<file path="src/rtl/sync_fifo_flags_if.sv">
// Producer/consumer bundle for sync_fifo_flags: write and read handshakes, flush, and status.
// "master" is the side that talks to the FIFO; "slave" is the FIFO itself.
interface sync_fifo_flags_if #(
    parameter int WIDTH = 8,
    parameter int DEPTH = 16
);
    localparam int CW = $clog2(DEPTH + 1);

    logic             clr;
    logic             wr_en;
    logic [WIDTH-1:0] wr_data;
    logic             rd_en;
    logic [WIDTH-1:0] rd_data;
    logic             rd_valid;
    logic             full;
    logic             empty;
    logic             almost_full;
    logic             almost_empty;
    logic [CW-1:0]    count;
    logic [CW-1:0]    peak;
    logic             overflow;
    logic             underflow;

    modport master (
        output clr, wr_en, wr_data, rd_en,
        input  rd_data, rd_valid, full, empty, almost_full, almost_empty,
               count, peak, overflow, underflow
    );

    modport slave (
        input  clr, wr_en, wr_data, rd_en,
        output rd_data, rd_valid, full, empty, almost_full, almost_empty,
               count, peak, overflow, underflow
    );
endinterface

</file>
<file path="src/rtl/sync_fifo_flags.sv">
// Single-clock FIFO with registered or first-word-fall-through read, programmable
// almost-full/almost-empty thresholds, occupancy count, high-water mark and error pulses.
module sync_fifo_flags #(
    parameter int WIDTH     = 8,
    parameter int DEPTH     = 16,
    parameter int REGOUT    = 1,
    parameter int AF_THRESH = DEPTH - 2,
    parameter int AE_THRESH = 2
) (
    input  logic               clk,
    input  logic               rst,
    sync_fifo_flags_if.slave   bus
);
    localparam int AW = $clog2(DEPTH);
    localparam int CW = $clog2(DEPTH + 1);
    localparam logic [CW-1:0] AF_T   = CW'(AF_THRESH);
    localparam logic [CW-1:0] AE_T   = CW'(AE_THRESH);
    localparam logic [CW-1:0] FULL_T = CW'(DEPTH);

    logic [WIDTH-1:0] mem [DEPTH];

    logic [AW-1:0] wr_ptr_reg, wr_ptr_next;
    logic [AW-1:0] rd_ptr_reg, rd_ptr_next;
    logic [CW-1:0] count_reg, count_next;
    logic [CW-1:0] peak_reg, peak_next;
    logic          full_reg, empty_reg;
    logic          almost_full_reg, almost_empty_reg;
    logic          overflow_reg, underflow_reg;
    logic          flush;
    logic          wr_acc, rd_acc;

    // Acceptance uses the flags registered at the start of the cycle, so a full
    // FIFO rejects a write even when a read frees a slot in the same cycle.
    always_comb begin
        flush       = rst | bus.clr;
        wr_acc      = bus.wr_en && !full_reg  && !flush;
        rd_acc      = bus.rd_en && !empty_reg && !flush;
        wr_ptr_next = wr_acc ? wr_ptr_reg + AW'(1) : wr_ptr_reg;
        rd_ptr_next = rd_acc ? rd_ptr_reg + AW'(1) : rd_ptr_reg;
        count_next  = count_reg + CW'(wr_acc) - CW'(rd_acc);
        peak_next   = (count_next > peak_reg) ? count_next : peak_reg;
    end

    always_ff @(posedge clk) begin
        if (flush) begin
            wr_ptr_reg       <= '0;
            rd_ptr_reg       <= '0;
            count_reg        <= '0;
            peak_reg         <= '0;
            full_reg         <= 1'b0;
            empty_reg        <= 1'b1;
            almost_full_reg  <= 1'b0;
            almost_empty_reg <= 1'b1;
            overflow_reg     <= 1'b0;
            underflow_reg    <= 1'b0;
        end else begin
            wr_ptr_reg       <= wr_ptr_next;
            rd_ptr_reg       <= rd_ptr_next;
            count_reg        <= count_next;
            peak_reg         <= peak_next;
            full_reg         <= (count_next == FULL_T);
            empty_reg        <= (count_next == '0);
            almost_full_reg  <= (count_next >= AF_T);
            almost_empty_reg <= (count_next <= AE_T);
            overflow_reg     <= bus.wr_en && full_reg;
            underflow_reg    <= bus.rd_en && empty_reg;
        end
    end

    // Storage carries no reset so it maps onto RAM primitives.
    always_ff @(posedge clk) begin
        if (wr_acc) begin
            mem[wr_ptr_reg] <= bus.wr_data;
        end
    end

    generate
        if (REGOUT != 0) begin : g_regout
            logic [WIDTH-1:0] rd_data_reg;
            logic             rd_valid_reg;

            always_ff @(posedge clk) begin
                if (flush) begin
                    rd_data_reg  <= '0;
                    rd_valid_reg <= 1'b0;
                end else begin
                    rd_valid_reg <= rd_acc;
                    if (rd_acc) begin
                        rd_data_reg <= mem[rd_ptr_reg];
                    end
                end
            end

            assign bus.rd_data  = rd_data_reg;
            assign bus.rd_valid = rd_valid_reg;
        end else begin : g_fwft
            // Head word shown directly; forced to zero while empty so stale
            // memory never appears on the bus after a flush.
            assign bus.rd_data  = empty_reg ? '0 : mem[rd_ptr_reg];
            assign bus.rd_valid = !empty_reg;
        end
    endgenerate

    assign bus.full         = full_reg;
    assign bus.empty        = empty_reg;
    assign bus.almost_full  = almost_full_reg;
    assign bus.almost_empty = almost_empty_reg;
    assign bus.count        = count_reg;
    assign bus.peak         = peak_reg;
    assign bus.overflow     = overflow_reg;
    assign bus.underflow    = underflow_reg;
endmodule

</file>
<file path="src/flat_wrapper.sv">
// flat-port wrapper written by rule: the top's interface ports become plain ports
module sync_fifo_flags_flat 
#(
    parameter int WIDTH     = 8,
    parameter int DEPTH     = 16,
    parameter int REGOUT    = 1,
    parameter int AF_THRESH = DEPTH - 2,
    parameter int AE_THRESH = 2
)
  (clk, rst, bus_clr, bus_wr_en, bus_wr_data, bus_rd_en, bus_rd_data, bus_rd_valid, bus_full, bus_empty, bus_almost_full, bus_almost_empty, bus_count, bus_peak, bus_overflow, bus_underflow);
  sync_fifo_flags_if #(.WIDTH(WIDTH), .DEPTH(DEPTH)) bus_i ();
  input  logic clk;
  input  logic rst;
  input wire logic [$bits(bus_i.clr)-1:0] bus_clr;
  input wire logic [$bits(bus_i.wr_en)-1:0] bus_wr_en;
  input wire logic [$bits(bus_i.wr_data)-1:0] bus_wr_data;
  input wire logic [$bits(bus_i.rd_en)-1:0] bus_rd_en;
  output wire logic [$bits(bus_i.rd_data)-1:0] bus_rd_data;
  output wire logic [$bits(bus_i.rd_valid)-1:0] bus_rd_valid;
  output wire logic [$bits(bus_i.full)-1:0] bus_full;
  output wire logic [$bits(bus_i.empty)-1:0] bus_empty;
  output wire logic [$bits(bus_i.almost_full)-1:0] bus_almost_full;
  output wire logic [$bits(bus_i.almost_empty)-1:0] bus_almost_empty;
  output wire logic [$bits(bus_i.count)-1:0] bus_count;
  output wire logic [$bits(bus_i.peak)-1:0] bus_peak;
  output wire logic [$bits(bus_i.overflow)-1:0] bus_overflow;
  output wire logic [$bits(bus_i.underflow)-1:0] bus_underflow;
  assign bus_i.clr = bus_clr;
  assign bus_i.wr_en = bus_wr_en;
  assign bus_i.wr_data = bus_wr_data;
  assign bus_i.rd_en = bus_rd_en;
  assign bus_rd_data = bus_i.rd_data;
  assign bus_rd_valid = bus_i.rd_valid;
  assign bus_full = bus_i.full;
  assign bus_empty = bus_i.empty;
  assign bus_almost_full = bus_i.almost_full;
  assign bus_almost_empty = bus_i.almost_empty;
  assign bus_count = bus_i.count;
  assign bus_peak = bus_i.peak;
  assign bus_overflow = bus_i.overflow;
  assign bus_underflow = bus_i.underflow;
  sync_fifo_flags #(.WIDTH(WIDTH), .DEPTH(DEPTH), .REGOUT(REGOUT), .AF_THRESH(AF_THRESH), .AE_THRESH(AE_THRESH)) u_core (.clk(clk), .rst(rst), .bus(bus_i));
endmodule
</file>
<file path="config.mk">
export PLATFORM = ihp-sg13g2
export DESIGN_NAME = sync_fifo_flags_flat
export DESIGN_NICKNAME = d
export VERILOG_FILES = /design/src/rtl/sync_fifo_flags_if.sv /design/src/rtl/sync_fifo_flags.sv /design/src/flat_wrapper.sv
export SDC_FILE = /design/constraint.sdc
export NUM_CORES = 1
export LEC_CHECK = 0
export ABC_AREA = 1
export BUFFER_PORTS_ARGS = -buffer_cell sg13g2_buf_2
export CAP_MARGIN = 10
export CORE_ASPECT_RATIO = 0.7
export CORE_UTILIZATION = 43
export CTS_CLUSTER_SIZE = 5
export DETAILED_ROUTE_END_ITERATION = 10
export GPL_TIMING_DRIVEN = 0
export PLACE_DENSITY = 0.61
export SETUP_SLACK_MARGIN = 0.3
export SLEW_MARGIN = 20
export SYNTH_ARGS = -nofsm -noshare
export SYNTH_HDL_FRONTEND = slang
export SYNTH_SLANG_ARGS = --single-unit
</file>
<file path="constraint.sdc">
create_clock -name clk -period 1.9 [get_ports clk]
set_clock_uncertainty 0.2 [all_clocks]
set_input_delay 0.19 -clock clk [delete_from_list [all_inputs] [get_ports clk]]
set_output_delay 0.19 -clock clk [all_outputs]
set_load 0.02 [all_outputs]
</file>
==> results of run 1 <==
[kinds of logic after synthesis]
logic type,Yosys count
buffers and inverters,94
AOI/OAI and AO/OA,196
xor gates and xnor gates,2
DFF,161
other,1
and+or+nand+nor,401
[Yosys cell counts (3+ instances only)]
library cell,count
nand3_1,90
o21ai_1,145
nor2_2,3
a221oi_1,4
a22oi_1,12
buf_2,6
nand2b_1,57
nand4_1,4
buf_1,47
nor2b_1,3
nor3_1,5
a21oi_1,35
and3_1,3
dfrbpq_1,161
nor2_1,31
and2_1,5
inv_1,35
nand2_2,13
nand2_1,182
[worst register-to-register path, delay by kind of cell (launching register included)]
kind,cells,stage delay [ns]
compound gates,1,0.11
simple gates,9,0.78
flops,1,0.18
buf+inv,4,0.37
[cell usage in the layout, fill, tap and decap left out, drive strengths merged, types with 34 or more instances in the layout]
cell type	instances
a21oi	35
nand2	195
nand2b	57
o21ai	145
dfrbpq	161
nand3	90
buf	259
inv	39
nor2	34
tiehi	161
[per-layer routing]
metal,share of wire (%),wire (um),GRT usage [%],up-vias
Metal1,-,-,-,3585
Metal2,46,15400,20.9,3083
Metal3,51,17200,18.3,150
Metal4,3.2,1080,0,2
Metal5,0.0059,2,0,-
[through the flow]
stage               setup WS [ns]  hold WS (ns)  total power, mW  setup TNS [ns]
floorplan                   0.330        0.0657             4.90               0
global placement          -0.0762        0.0746             4.99           -1.37
detailed placement         -0.507        0.0796             5.01          -42.68
CTS                         0.233       0.00388             8.64               0
global route               0.0792        0.0101             8.86               0
finish                      0.160        0.0115             8.64               0
[power groups by stage]
stage               clock network (mW)  logic, mW  registers [mW]
floorplan                            0      0.183            4.72
global placement                     0      0.272            4.72
detailed placement                   0      0.286            4.72
CTS                               3.64      0.314            4.68
global route                      3.81      0.367            4.68
finish                            3.62      0.333            4.68
[worst max-delay path by stage]
| stage | startpoint | end | slack [ns] | cells after the start |
|---|---|---|---|---|
| floorplan | u_core.bus.empty$_SDFF_PP1_ | u_core.bus.peak[3]$_SDFFE_PP0N_ | 0.33 | 16 |
| global placement | rst | u_core.mem[0][6]$_DFFE_PP_ | -0.08 | 10 |
| detailed placement | rst | u_core.mem[7][5]$_DFFE_PP_ | -0.51 | 16 |
| CTS | u_core.bus.empty$_SDFF_PP1_ | u_core.bus.peak[0]$_SDFFE_PP0N_ | 0.23 | 16 |
| global route | u_core.bus.empty$_SDFF_PP1_ | u_core.bus.peak[2]$_SDFFE_PP0N_ | 0.08 | 14 |
| finish | u_core.bus.empty$_SDFF_PP1_ | u_core.bus.peak[2]$_SDFFE_PP0N_ | 0.16 | 14 |
[repair_timing]
action                                  CTS  global route
endpoints found under the setup margin  141           113
setup buffers                            27            39
endpoints found under the hold margin    39             2
resized for setup                        69            66
hold buffers                              9             1
pin swaps                                17            30
[area by class of cell]
class	instances	area [sq um]
Buffer	56	579
Timing Repair Buffer	163	1680
Tie cell	161	1170
Clock inverter	1	5.44
Multi-Input combinational cell	599	5320
Sequential cell	161	7890
Fill cell	1708	13000
Clock buffer	49	1500
Inverter	38	250
==> impl_metrics.toml, run 1 <==
[floorplan]
initial_utilization_pct = 43.7
die_h_um = 185
die_w_um = 249
row_count = 39
core_sq_um = 31400
nWellTaps = 0
dieArea_sq_um = 45900
io_pins = 38

[run]
maxCapViolCount = 0

[power_and_ir_drop]
p_leak_nw = 923
p_int_mw = 7.28
p_clk_share_pct = 41.9
power_frac_comb_pct = 3.9
vdd_drop_max_uv = 9060
powerDensity_nw_per_um2 = 470
p_sw_mw = 1.36
switching_share_pct = 15.7
pwr-share-seq_pct = 54.2

[timing]
drv_slew = 0
drv_fanout = 1
setup_viol = 0
rsz0062_at_grt = "yes"
clock.fmax_mhz = 575
relSlewSlack_pct = 87.2
final_hold_viol_count = 0
period_share_pct = 91.6
tightestPinTransition_ns = 0.321
period_needed_ns = 1.74

[final_layout]
final_area_sq_um = 18400
final_cell_count_no_fill = 1228
nNetsFinal = 1242
fin_util_pct = 58.5
diodes = 0
largest_reg_flops = 128
area_delta_synth_final_pct = 33.9
layout-drive-gt1-share_pct = 17.2

[cts]
cts_max_level = 5
numCtsBuffers = 49
clockBufferDepth = 3
clock-root-buffer = "buf_8"
cts_sinks = 161
tritoncts = "done"
clk_pin_slew_ns = 0.03
insertion_delay_ns = 0.37

[synth]
synth_top_area_share_pct = 57.4
ys_ff_latch = 161
ys_seq_area_share_pct = 57.4
syn-instance-count = 855
synthTopCellsByArea = "dfrbpq_1, nand2_1, o21ai_1"
synth_comb_area_leader = "simple AND/OR/NAND/NOR gates"
synth.distinct_cells = 30
syn_avg_cell_area_sq_um = 16.1
synthXorXnorAreaFrac_pct = 0.211
syn-cell-area_sq_um = 13700
synth_compound_gate_area_share_pct = 13.3
synth_top_area_cell = "dfrbpq_1"
yosys.area_share.simple_pct = 24.1
ys_warn_count = 1
synthMuxAreaShare_pct = 0
dominantRegCellSynth = "dfrbpq_1"

[global_routing]
grt_pass1_vias = 7030
antenna_found_initial = 0
grt_max_degree = 17
overflow = 0
grt_pass1_wl_mm = 49.7
track_usage_pct = 9.77

[worst_setup_path]
worst_path_dominant_cell_family = "simple AND/OR/NAND/NOR gates"
cp_num_buf_inv = 4
reg2reg_depth = 14
cp_slowest_cell = "dfrbpq_2"
cp.arrival_ns = 1.80
r2r_end = "u_core.bus.peak[2]$_SDFFE_PP0N_"
critPathLaunchType = "flop"
r2r-start = "u_core.bus.empty$_SDFF_PP1_"
cp_cell_sequence = "nor2_2, buf_8, buf_16, nand3_1, buf_2, nor4_2, nor2_1, nor2b_1, nor2_2, a22oi_1, nand2_2, buf_1, nand3_1, nor2b_2"
path_class = "reg2reg"
ff2ff_setup_slack_ns = 0.16
worstPathRequired_ns = 1.96
path_max_fanout = 5
cp_slowest_stage_delay_ns = 0.18
endpoint_kind = "flop"

[route]
wl_per_cell_um = 27.4
vias = 6820
ant_nets = 0
routed_via_density = 5.55
drcViolationCount = 0
drt_iter0_drc = 377
routed_wl_mm = 33.6
drt_first_pass_iters = 4

[hold_path]
min_from = "bus_wr_data[7]"
worstHoldEndpoint = "u_core.mem[2][7]$_DFFE_PP_"
hold_depth = 3
hp-class = "in2reg"

[placement]
numPortBuffers = 37
dpl_cell_area_sq_um = 15600
place_congestion = 0.480
dp_hpwl_mm = 24.7
dp_cells = 1103

[outcome]
violations = "max-fanout violations"
run_status = "finished, violations left"
(Power assumes the default switching activity.)
==> run 2, diff against run 1 <==
CORE_MARGIN = 30   (was default)
CTS_CLUSTER_SIZE = default   (was 5)
==> impl_metrics.toml, run 2 (same netlist as run 1, synthesis figures left out) <==
[final_layout]
largest_reg_flops = 128
final_area_sq_um = 18400
nFillCells = 1710
layout-drive-gt1-share_pct = 17.3
area_delta_synth_final_pct = 33.8
final_cell_count_no_fill = 1227
mostFrequentLayoutCells = "nand2_1, tiehi, dfrbpq_1, o21ai_1, buf_1"
nNetsFinal = 1241
layout_commonest_cell = "nand2_1"
diodes = 0

[global_routing]
use_metal2_pct = 15.7
track_usage_pct = 7.49
grt_pass1_wl_mm = 48.8
antenna_found_initial = 0
grt_pass1_vias = 6781
overflow = 0
use_metal3_pct = 14.2
grt_max_degree = 17
gr-max-usage-layer = "Metal2"
use_metal4_pct = 0.0965

[power_and_ir_drop]
p_leak_nw = 927
powerDensity_nw_per_um2 = 472
vdd_drop_max_uv = 4900

[route]
ant_nets = 0
vias = 6778
drcViolationCount = 0
drt_iter0_drc = 357
routed_wl_mm = 33.7
routed_via_density = 5.52
wl_per_cell_um = 27.5
drt_first_pass_iters = 4

[worst_setup_path]
crit_path_frequent_cell = "nand3_1"
worstPathRequired_ns = 1.94
cp.arrival_ns = 1.72
cp_slowest_cell = "dfrbpq_2"
worst_path_dominant_cell_family = "simple AND/OR/NAND/NOR gates"
critPathLaunchType = "flop"
cp_slowest_stage_delay_ns = 0.18
cp_num_buf_inv = 2
path_max_fanout = 5
endpoint_kind = "flop"
cp_cell_sequence = "nor2_2, buf_8, buf_16, nand3_1, nand2_1, nand2_2, nand3_1, nand3_1, nand3_1, nand3_1, nand2_2, nand2_2, nand2_1, nor2b_1"
path_class = "reg2reg"

[timing]
final_hold_viol_count = 0
period_share_pct = 88.7
period_needed_ns = 1.68
timing.hold.ws_ns = 0.0138
setup_viol = 0
rsz0062_at_grt = "yes"
fin_tns_setup_ns = 0
clock.fmax_mhz = 594
relSlewSlack_pct = 85.1
drv_slew = 0
setup_ws_ns = 0.215
tightestPinTransition_ns = 0.375
drv_fanout = 1

[cts]
tritoncts = "done"
insertion_delay_ns = 0.37
clockBufferDepth = 3
cts_max_level = 5
clock-root-buffer = "buf_8"
numCtsBuffers = 49
clk_pin_slew_ns = 0.03
cts_sinks = 161

[placement]
dp_hpwl_mm = 25.3
dp_cells = 1103
place_congestion = 0.507
dpl_cell_area_sq_um = 15600
dp_slack_ns = -0.491
numPortBuffers = 37

[floorplan]
core_sq_um = 31400
dieArea_sq_um = 57300
die_h_um = 210
row_count = 39
die_w_um = 274
initial_utilization_pct = 43.7
io_pins = 38
nWellTaps = 0

[outcome]
violations = "max-fanout violations"
run_status = "finished, violations left"

[run]
maxCapViolCount = 0

[hold_path]
hp-class = "in2reg"
-- run 2: cell count changes in the layout (fill, tap and decap cells not counted), sizes merged --
cell,delta
dlygate4sd3,+1
buf,-2
-- run 2: metal layers --
layer	up-vias	wire, um
Metal2	3061	15400
Metal4	0	919
Metal5	-	0
Metal1	3581	-
Metal3	136	17300
-- run 2: worst register-to-register path, delay by kind of cell, from the launching register on --
kind / cells / stage delay, ns
flip-flops: 1 / 0.18
AND/OR/NAND/NOR: 12 / 1.03
buffers and inverters: 2 / 0.15
-- run 2: path summary, 6_finish.rpt --
path	startpoint	endpoint	slack [ns]	cells after the start
max	u_core.bus.empty$_SDFF_PP1_	u_core.bus.peak[1]$_SDFFE_PP0N_	0.22	14
min	bus_wr_data[7]	u_core.mem[5][7]$_DFFE_PP_	0.01	3
max reg2reg	u_core.bus.empty$_SDFF_PP1_	u_core.bus.peak[1]$_SDFFE_PP0N_	0.22	14
min reg2reg	u_core.mem[12][1]$_DFFE_PP_	u_core.mem[12][1]$_DFFE_PP_	0.09	2
-- run 2: final cells by class --
type / instances / area, sq um / share of cell area (%)
Buffer: 56 / 602 / 3.28
Clock buffer: 49 / 1500 / 8.18
Clock inverter: 1 / 5.44 / 0.0296
Inverter: 38 / 247 / 1.34
Multi-Input combinational cell: 599 / 5290 / 28.8
Sequential cell: 161 / 7890 / 42.9
Tie cell: 161 / 1170 / 6.36
Timing Repair Buffer: 162 / 1670 / 9.08
-- run 2: power by group --
part / switching, mW / total (mW) / internal, mW
combinational: 0.212 / 0.335 / 0.123
clock: 1.17 / 3.66 / 2.50
sequential: 0.0190 / 4.68 / 4.66
-- run 2: through the flow --
step	power [mW]	util [%]
final	8.68	58.5
after global routing	8.89	58.5
after CTS	8.68	56.4
after detailed placement	5.01	49.7
after global placement	4.99	48.5
after floorplan	4.90	-
-- run 2: repair_timing --
action | 4_1_cts | 5_1_grt
cloned | 0 | 0
pin swaps | 23 | 23
gates resized for setup | 71 | 66
hold buffers | 10 | 1
endpoints found under the setup margin | 141 | 115
setup buffers | 19 | 45
hold endpoints to repair | 46 | 2
